## src/rtl/bitbrick_pkg.sv

```systemverilog
// Shared definitions for the BitBrick product accumulator: FSM states,
// mode encodings and default widths.
package bitbrick_pkg;

    localparam int ACC_W_DEF = 16;
    localparam int LEN_W_DEF = 8;

    localparam logic MODE_4B = 1'b1;
    localparam logic MODE_2B = 1'b0;

    typedef enum logic [1:0] {
        IDLE = 2'd0,
        ACC  = 2'd1,
        DONE = 2'd2
    } state_e;

endpackage

```

## src/rtl/bitbrick_sat_add.sv

```systemverilog
// One accumulator lane step: extend an 8-bit or 4-bit product, add it to the
// running sum and clamp to the signed or unsigned lane range.
module bitbrick_sat_add #(
    parameter int ACC_W = 16
) (
    input  logic [ACC_W-1:0] acc_i,
    input  logic [7:0]       op_i,
    input  logic             narrow_i,
    input  logic             signed_i,
    output logic [ACC_W-1:0] sum_o,
    output logic             ovf_o
);

    logic             ext_bit;
    logic [ACC_W:0]   acc_x;
    logic [ACC_W:0]   op_x;
    logic [ACC_W:0]   sum_x;

    always_comb begin
        ext_bit = 1'b0;
        op_x    = '0;
        if (narrow_i) begin
            ext_bit = signed_i & op_i[3];
            op_x    = {{(ACC_W-3){ext_bit}}, op_i[3:0]};
        end else begin
            ext_bit = signed_i & op_i[7];
            op_x    = {{(ACC_W-7){ext_bit}}, op_i};
        end
        acc_x = {signed_i & acc_i[ACC_W-1], acc_i};
        sum_x = acc_x + op_x;
    end

    // One guard bit is enough: a single add can leave the lane range by at most one bit.
    always_comb begin
        ovf_o = 1'b0;
        sum_o = sum_x[ACC_W-1:0];
        if (signed_i) begin
            ovf_o = sum_x[ACC_W] ^ sum_x[ACC_W-1];
            if (ovf_o) begin
                sum_o = sum_x[ACC_W] ? {1'b1, {(ACC_W-1){1'b0}}}
                                     : {1'b0, {(ACC_W-1){1'b1}}};
            end
        end else begin
            ovf_o = sum_x[ACC_W];
            if (ovf_o) begin
                sum_o = '1;
            end
        end
    end

endmodule

```

## src/rtl/bitbrick_accumulator.sv

```systemverilog
// Accumulates K BitBrick products into two saturating lanes and holds the
// result until the consumer takes it.
module bitbrick_accumulator
    import bitbrick_pkg::*;
#(
    parameter int ACC_W = ACC_W_DEF,
    parameter int LEN_W = LEN_W_DEF
) (
    input  logic             clock,
    input  logic             reset,
    input  logic             start,
    input  logic [LEN_W-1:0] cfg_len,
    input  logic             cfg_mode,
    input  logic             cfg_signed,
    input  logic             in_valid,
    output logic             in_ready,
    input  logic [7:0]       in_p,
    output logic             busy,
    output logic             out_valid,
    input  logic             out_ready,
    output logic [ACC_W-1:0] out_acc0,
    output logic [ACC_W-1:0] out_acc1,
    output logic [1:0]       out_sat,
    output logic [1:0]       dbg_state
);

    state_e             state_q, state_d;
    logic [LEN_W-1:0]   cnt_q, cnt_d;
    logic [LEN_W-1:0]   last_q, last_d;
    logic               mode_q, mode_d;
    logic               sgn_q, sgn_d;
    logic [ACC_W-1:0]   acc0_q, acc0_d;
    logic [ACC_W-1:0]   acc1_q, acc1_d;
    logic [1:0]         sat_q, sat_d;

    logic               beat;
    logic [ACC_W-1:0]   sum0, sum1;
    logic               ovf0, ovf1;

    // in_p is accepted on in_valid && in_ready; results leave on out_valid && out_ready.
    // Both ready/valid outputs decode only the registered state.
    assign in_ready  = (state_q == ACC);
    assign out_valid = (state_q == DONE);
    assign busy      = (state_q != IDLE);
    assign out_acc0  = acc0_q;
    assign out_acc1  = acc1_q;
    assign out_sat   = sat_q;
    assign dbg_state = state_q;

    assign beat = in_valid && in_ready;

    bitbrick_sat_add #(.ACC_W(ACC_W)) u_lane0 (
        .acc_i    (acc0_q),
        .op_i     (in_p),
        .narrow_i (mode_q == MODE_2B),
        .signed_i (sgn_q),
        .sum_o    (sum0),
        .ovf_o    (ovf0)
    );

    bitbrick_sat_add #(.ACC_W(ACC_W)) u_lane1 (
        .acc_i    (acc1_q),
        .op_i     ({4'b0000, in_p[7:4]}),
        .narrow_i (1'b1),
        .signed_i (sgn_q),
        .sum_o    (sum1),
        .ovf_o    (ovf1)
    );

    always_comb begin
        state_d = state_q;
        cnt_d   = cnt_q;
        last_d  = last_q;
        mode_d  = mode_q;
        sgn_d   = sgn_q;
        acc0_d  = acc0_q;
        acc1_d  = acc1_q;
        sat_d   = sat_q;
        case (state_q)
            IDLE: begin
                if (start) begin
                    state_d = ACC;
                    // A zero length still runs one beat.
                    last_d  = (cfg_len == '0) ? '0 : cfg_len - LEN_W'(1);
                    mode_d  = cfg_mode;
                    sgn_d   = cfg_signed;
                    cnt_d   = '0;
                    acc0_d  = '0;
                    acc1_d  = '0;
                    sat_d   = 2'b00;
                end
            end
            ACC: begin
                if (beat) begin
                    acc0_d   = sum0;
                    sat_d[0] = sat_q[0] | ovf0;
                    if (mode_q == MODE_2B) begin
                        acc1_d   = sum1;
                        sat_d[1] = sat_q[1] | ovf1;
                    end
                    if (cnt_q == last_q) begin
                        state_d = DONE;
                    end else begin
                        cnt_d = cnt_q + LEN_W'(1);
                    end
                end
            end
            DONE: begin
                if (out_ready) begin
                    state_d = IDLE;
                end
            end
            default: state_d = IDLE;
        endcase
    end

    always_ff @(posedge clock) begin
        if (reset) begin
            state_q <= IDLE;
            cnt_q   <= '0;
            last_q  <= '0;
            mode_q  <= 1'b0;
            sgn_q   <= 1'b0;
            acc0_q  <= '0;
            acc1_q  <= '0;
            sat_q   <= 2'b00;
        end else begin
            state_q <= state_d;
            cnt_q   <= cnt_d;
            last_q  <= last_d;
            mode_q  <= mode_d;
            sgn_q   <= sgn_d;
            acc0_q  <= acc0_d;
            acc1_q  <= acc1_d;
            sat_q   <= sat_d;
        end
    end

endmodule

```

## config.mk

```make
export PLATFORM = asap7
export DESIGN_NAME = bitbrick_accumulator
export DESIGN_NICKNAME = d
export VERILOG_FILES = /design/src/rtl/bitbrick_pkg.sv /design/src/rtl/bitbrick_sat_add.sv /design/src/rtl/bitbrick_accumulator.sv
export SDC_FILE = /design/constraint.sdc
export NUM_CORES = 1
export LEC_CHECK = 0
export BUFFER_PORTS_ARGS = -buffer_cell BUFx2_ASAP7_75t_R
export CAP_MARGIN = 5
export CORE_UTILIZATION = 54
export CORNER = BC
export DETAILED_ROUTE_END_ITERATION = 8
export GPL_TIMING_DRIVEN = 0
export PLACE_DENSITY = 0.83
export SYNTH_ARGS = -nofsm -noshare
export SYNTH_HDL_FRONTEND = slang
export SYNTH_SLANG_ARGS = --single-unit
export TNS_END_PERCENT = 30
```

## constraint.sdc

```tcl
# times in ps, capacitances in fF
create_clock -name clock -period 320 [get_ports clock]
set_clock_uncertainty 10 [all_clocks]
set_input_delay 32 -clock clock [delete_from_list [all_inputs] [get_ports clock]]
set_output_delay 32 -clock clock [all_outputs]
set_load 5 [all_outputs]
```

==> flow_summary.toml, run 1 <==
[routing]
antenna_left = 0
wl_m2_um = 584
drc_errors = 0
m3_length_um = 849
vias = 6065
drt-pass1-iter-count = 4
wl_mm = 1.66
drt_iter0_markers = 138
vias_per_cell = 7.88
wl_m4_um = 193
wire_per_inst_um = 2.16

[worst_hold_path]
hp-start = "cfg_len[4]"
hold_depth = 4
worstHoldEndpoint = "last_q[4]"
hold_class = "primary input to register"

[setup_path]
rrSetupSlack_ps = -17
startpoint_type = "register"
cp.depth = 13
reg2reg_to = "out_acc1[9]"
r2r_cells = 13
r2r_start = "out_acc1[0]"
path_buf_inv = 2
required_ps = 350
cp.arrival_ps = 367
startpoint = "out_acc1[0]"
crit_top_cell = "OA211x2"
setup.worst_path.end_class = "register"
worstPathCellList = "INVx2 > AND2x4 > FAx1 > MAJx2 > OA211x2 > OA211x2 > OA33x2 > XOR2x2 > XOR2x1 > OA211x2 > BUFx6f > AO21x1 > AO221x1"
critical_path_class = "register to register"
cp_slowest_cell = "DFFHQNx1"
cp_max_fo = 5
max_stage_delay_ps = 44
path_delay_family = "compound AO/OA/AOI/OAI gates"

[clock_network]
path_clk_slew_ps = 25
clk_path_buf_depth = 2
htree_levels = 2
clk_latency_ps = 48
cts.sinks = 54
cts_buffers = 5
cts_tree = "built"
cts_root_buf = "BUFx4"

[synth]
syn_area_per_cell_um2 = 0.120
ys_async_sr_fraction_pct = 0
ys.flop_type = "DFFHQNx1"
synth-simple-area-share_pct = 24.0
syn_inst = 590
synth-seq-area-share_pct = 22.2
ys_ff_latch = 54
synth-compound-area-share_pct = 32.2
synthXorXnorAreaFrac_pct = 11.4
synth_warnings = 1
syn-cell-area_um2 = 70.8
syn_nets = 615
yosysUniqueCellTypes = 47
synth-adder-area-share_pct = 1.32
synth_comb_area_leader = "compound AO/OA/AOI/OAI gates"

[floorplanning]
design.core.area_um2 = 129
initial_core_util_pct = 54.8
dieHeight_um = 13.5
rows = 42
die_area_um2 = 181
die_x_um = 13.5
ios = 62

[global_route]
track_usage_pct = 11.1
grt_pass1_vias = 5509
grt_overflow = 0
grt_pass1_wl_mm = 2.62
grt_max_degree = 19

[timing]
finalCritPeriodShare_pct = 105
clock.fmax_ghz = 2.97
worstMarginPinSlew_ps = 53.8
max-slew-margin-rel_pct = 83.2
rsz0062_at_grt = "yes"
hold_violations = 0
setup_ws_ps = -17.0
whs_ps = 1.36
slew_viol_final = 0
tns_ps = -220
setup_violations = 27
period_needed_ps = 337

[placement]
dp_cells = 731
globalplace.congestion = 0.555
portBuffers = 57
dp_hpwl_mm = 1.22

[run]
max_cap_viol_count = 0

[finish]
syn_to_final_growth_pct = 15.2
nets = 710
instances_no_fill = 770
layout-drive-gt1-share_pct = 45.9
antennaDiodeCount = 0

[outcome]
violations = "negative setup slack"
status = "finished, violations left"

[power_and_ir_drop]
pwr_density_cell_mw_per_mm2 = 8440
irDropWorstVdd_v = 0.00343
power.leakage_uw = 0.0588
-- worst reg2reg max path: cells and delay by family (launching register included) --
kind / cells / stage delay (ps)
xor+xnor: 2 / 46
flops: 1 / 44
fa+ha+maj: 2 / 50
simple gates: 1 / 15
buf+inv: 2 / 26
compound gates: 6 / 138
-- metal layers --
| metal | global-route usage (%) | vias to the layer above | part of all wire [%] |
|---|---|---|---|
| M7 | 0 | - | 0 |
| M6 | 0 | 0 | 0.060 |
| M5 | 1.90 | 2 | 1.9 |
| M4 | 3.08 | 53 | 12 |
| M3 | 23.9 | 459 | 51 |
| M2 | 24.8 | 3265 | 35 |
| M1 | - | 2286 | - |
-- synthesized netlist by cell type, types with 18 or more instances --
master	count	share of area, %
AND2x2	24	3.0
NOR2x1	23	2.8
AO21x1	58	7.2
NAND2x1	29	3.6
INVx1	55	3.4
DFFHQNx1	54	22
AND3x1	20	2.5
OR3x1	30	3.7
OA21x2	32	4.6
BUFx2	24	2.5
OA211x2	18	3.0
XNOR2x2	43	9.7
-- state kept, by name (all words and copies together), names as in the netlist --
signal and flops:
sgn_q 1, dbg_state 2, out_acc1 16, cnt_q 8
mode_q 1, out_sat 2, last_q 8, out_acc0 16
-- power breakdown --
group | total, µW | internal, µW | switching, µW
combinational | 266 | 128 | 138
clock | 145 | 45.8 | 99.4
sequential | 277 | 267 | 9.83
-- logic make-up (layout without fill, tap and decap cells) --
| group | count (synthesis) | count (layout) |
|---|---|---|
| AOI/OAI and AO/OA | 195 | 195 |
| xor gates and xnor gates | 50 | 50 |
| adders and majority gates | 6 | 6 |
| buffers and inverters | 101 | 197 |
| DFF | 54 | 54 |
| and+or+nand+nor | 184 | 184 |
-- placed cells by master (no fill, tap or decap), types with 4 or more instances in the layout --
master	n
NAND2x1	29
OR4x1	11
AOI211x1	4
AO21x1	57
AO32x1	5
NOR2x1	22
BUFx2	93
OAI22x1	9
AND3x1	20
DFFHQNx1	53
INVx1	51
BUFx3	22
OR3x1	29
AND4x1	13
AO221x1	16
AO21x2	4
AND3x2	8
MAJx2	4
AO22x1	4
AOI22x1	5
BUFx4	5
OR2x2	13
OA21x2	32
OAI21x1	11
INVx2	11
AO211x2	4
AND2x2	22
OA211x2	18
XOR2x2	4
BUFx6f	9
XNOR2x2	43
OR5x1	6
AOI21x1	16
-- layout make-up --
| cell class | instances | area [µm²] |
|---|---|---|
| inverters | 63 | 2.99 |
| flip-flops and latches | 54 | 15.8 |
| multi-input cells | 435 | 49.1 |
| fillers | 659 | 47.6 |
| clock buffers | 5 | 0.510 |
| well taps | 84 | 2.45 |
| plain buffers | 37 | 3.30 |
| clock inverters | 3 | 0.496 |
| repair buffers | 89 | 6.95 |
-- stage by stage --
| step | total power (µW) | utilization, % | setup WS [ps] | cell area [µm²] |
|---|---|---|---|---|
| final | 689 | 63.1 | -17.0 | 81.6 |
| after global routing | 707 | 63.1 | -24.1 | 81.6 |
| after CTS | 680 | 61.9 | -17.2 | 80.0 |
| after detailed placement | 539 | 60.0 | -30.6 | 77.6 |
| after global placement | 536 | 60.0 | -26.6 | 77.6 |
| after floorplan | 502 | - | -18.0 | 71.0 |
-- worst max path at each step --
stage | end | slack (ps)
2_1_floorplan | out_acc0[5] | -18
3_3_place_gp | out_acc0[8] | -27
3_5_place_dp | out_acc0[9] | -31
4_1_cts | out_acc0[9] | -17
5_1_grt | out_acc1[9] | -24
6_report | out_acc1[9] | -17
-- what timing repair did --
action | CTS | global route
pin swaps | 10 | 16
gates cloned | 1 | 1
hold endpoints to repair | 11 | 1
resized for setup | 5 | 9
setup endpoints to repair | 26 | 29
hold buffers | 10 | 1
setup buffers | 6 | 13
(Power assumes the default switching activity.)
==> run 2, diff against run 1 <==
- BUFFER_PORTS_ARGS: -buffer_cell BUFx2_ASAP7_75t_R -> unset
- CORE_UTILIZATION: 54 -> 56
- DONT_BUFFER_PORTS: unset -> 1
- PLACE_DENSITY: 0.83 -> 0.81
==> flow_summary.toml, run 2 (synthesis gave the netlist of run 1 again) <==
[routing]
vias_per_cell = 8.00
wl_mm = 1.59
vias = 5717
wire_per_inst_um = 2.22
antenna_left = 0
drt-pass1-iter-count = 4
drc_errors = 0
drt_iter0_markers = 172

[worst_hold_path]
worstHoldEndpoint = "last_q[5]"
hold_depth = 3
hp-start = "cfg_len[7]"
hold_class = "primary input to register"

[placement]
globalplace.congestion = 0.572
dp_cells = 672
portBuffers = 0
place_ws_ps = -36.9
place_area_um2 = 73.4
dp_hpwl_mm = 1.18

[clock_network]
clk_latency_ps = 47
cts_root_buf = "BUFx4"
cts_tree = "built"
clk_path_buf_depth = 2
cts_buffers = 5
cts.sinks = 54
htree_levels = 2
path_clk_slew_ps = 25

[setup_path]
max_stage_delay_ps = 47
cp.depth = 13
path_delay_family = "compound AO/OA/AOI/OAI gates"
rrSetupSlack_ps = -18
worstPathCellList = "INVx2 > AND2x4 > FAx1 > MAJx2 > OA211x2 > OR4x1 > AO21x2 > OAI21x1 > AND3x2 > AO21x2 > BUFx6f > AO221x1 > AND3x2"
critical_path_class = "register to register"
reg2reg_to = "out_acc0[8]"
startpoint_type = "register"
cp_max_fo = 5
required_ps = 350
r2r_start = "out_acc0[0]"
r2r_cells = 13
cp.arrival_ps = 367
cp_slowest_cell = "DFFHQNx1"
path_buf_inv = 2
setup.worst_path.end_class = "register"

[finish]
syn_to_final_growth_pct = 9.04
postLayoutCellArea_um2 = 77.2
layout-drive-gt1-share_pct = 41.1
instances_no_fill = 715
final_cell_mix = "AO21x1, DFFHQNx1, INVx1"
antennaDiodeCount = 0
final_common_cell = "AO21x1"
nets = 658

[timing]
slew_viol_final = 0
clock.fmax_ghz = 2.96
finalCritPeriodShare_pct = 105
period_needed_ps = 338
whs_ps = 0.502
tns_ps = -370
setup_ws_ps = -17.5
worstMarginPinSlew_ps = 76.7
rsz0062_at_grt = "yes"
max-slew-margin-rel_pct = 76.0
setup_violations = 29
hold_violations = 0

[floorplanning]
rows = 41
die_x_um = 13.2
initial_core_util_pct = 57.2
dieHeight_um = 13.2
design.core.area_um2 = 124
ios = 62
die_area_um2 = 175

[power_and_ir_drop]
power.leakage_uw = 0.0549
pwr_density_cell_mw_per_mm2 = 8840
irDropWorstVdd_v = 0.00457

[global_route]
grt_pass1_wl_mm = 2.52
track_usage_pct = 10.8
grt_max_degree = 17
grt_pass1_vias = 5281
grt_overflow = 0

[outcome]
status = "finished, violations left"
violations = "negative setup slack"

[run]
max_cap_viol_count = 0
==> run 2: cell count changes in the layout (fill, tap and decap cells not counted), sizes merged <==
cell and delta:
CKINVDC -1, INV -1, BUF -51
==> run 2: how the worst max path moves through the flow <==
| stage | from | slack, ps | end |
|---|---|---|---|
| 6_report | out_acc0[0] | -18 | out_acc0[8] |
| 5_1_grt | out_acc0[0] | -24 | out_acc0[8] |
| 4_1_cts | out_acc0[0] | -24 | out_acc0[8] |
| 3_5_place_dp | out_acc0[0] | -37 | out_acc0[8] |
| 3_3_place_gp | out_acc0[0] | -34 | out_acc0[9] |
| 2_1_floorplan | out_acc0[0] | -18 | out_acc0[5] |
==> run 2: tightest hold or removal path, delay by kind of cell <==
| family | cells | cell delay (ps) |
|---|---|---|
| AO/OA/AOI/OAI | 1 | 10 |
| AND/OR/NAND/NOR | 2 | 29 |
==> run 2: final cells by class <==
type,count,area [µm²]
inverter,63,2.95
clock buffer,6,0.744
fill,642,46.5
tap,82,2.39
buffer,36,3.12
timing repair buffer,38,3.06
multi-input combinational,435,49.1
sequential,54,15.7
clock inverter,1,0.117
==> run 2: metrics by stage <==
| stage | utilization [%] | total power [µW] |
|---|---|---|
| final | 62.4 | 682 |
| after global routing | 62.4 | 698 |
| after CTS | 62.1 | 678 |
| after detailed placement | 59.3 | 524 |
| after global placement | 59.3 | 521 |
| after floorplan | - | 502 |
==> run 2: repair_timing <==
item | 4_1_cts | 5_1_grt
pin swaps | 15 | 12
hold buffers | 24 | 2
gates cloned | 1 | 0
endpoints found under the hold margin | 16 | 2
setup buffers | 9 | 2
endpoints found under the setup margin | 30 | 31
resized for setup | 4 | 4
==> run 2: routing by layer <==
layer  share of wire [%]  up-vias  wire (µm)  global-route usage [%]
M7                     0        -          0                       0
M6                     0        0          0                       0
M5                   4.2        0         66                    3.17
M4                    13       63        201                    4.21
M3                    50      427        799                    23.0
M2                    33     3046        521                    22.4
M1                     -     2181          -                       -
==> run 2: power breakdown <==
part	total (µW)	leakage, µW	switching (µW)	internal (µW)
logic	251	0.0453	131	119
clock network	154	0.000707	91.5	62.2
registers	278	0.00887	10.9	267
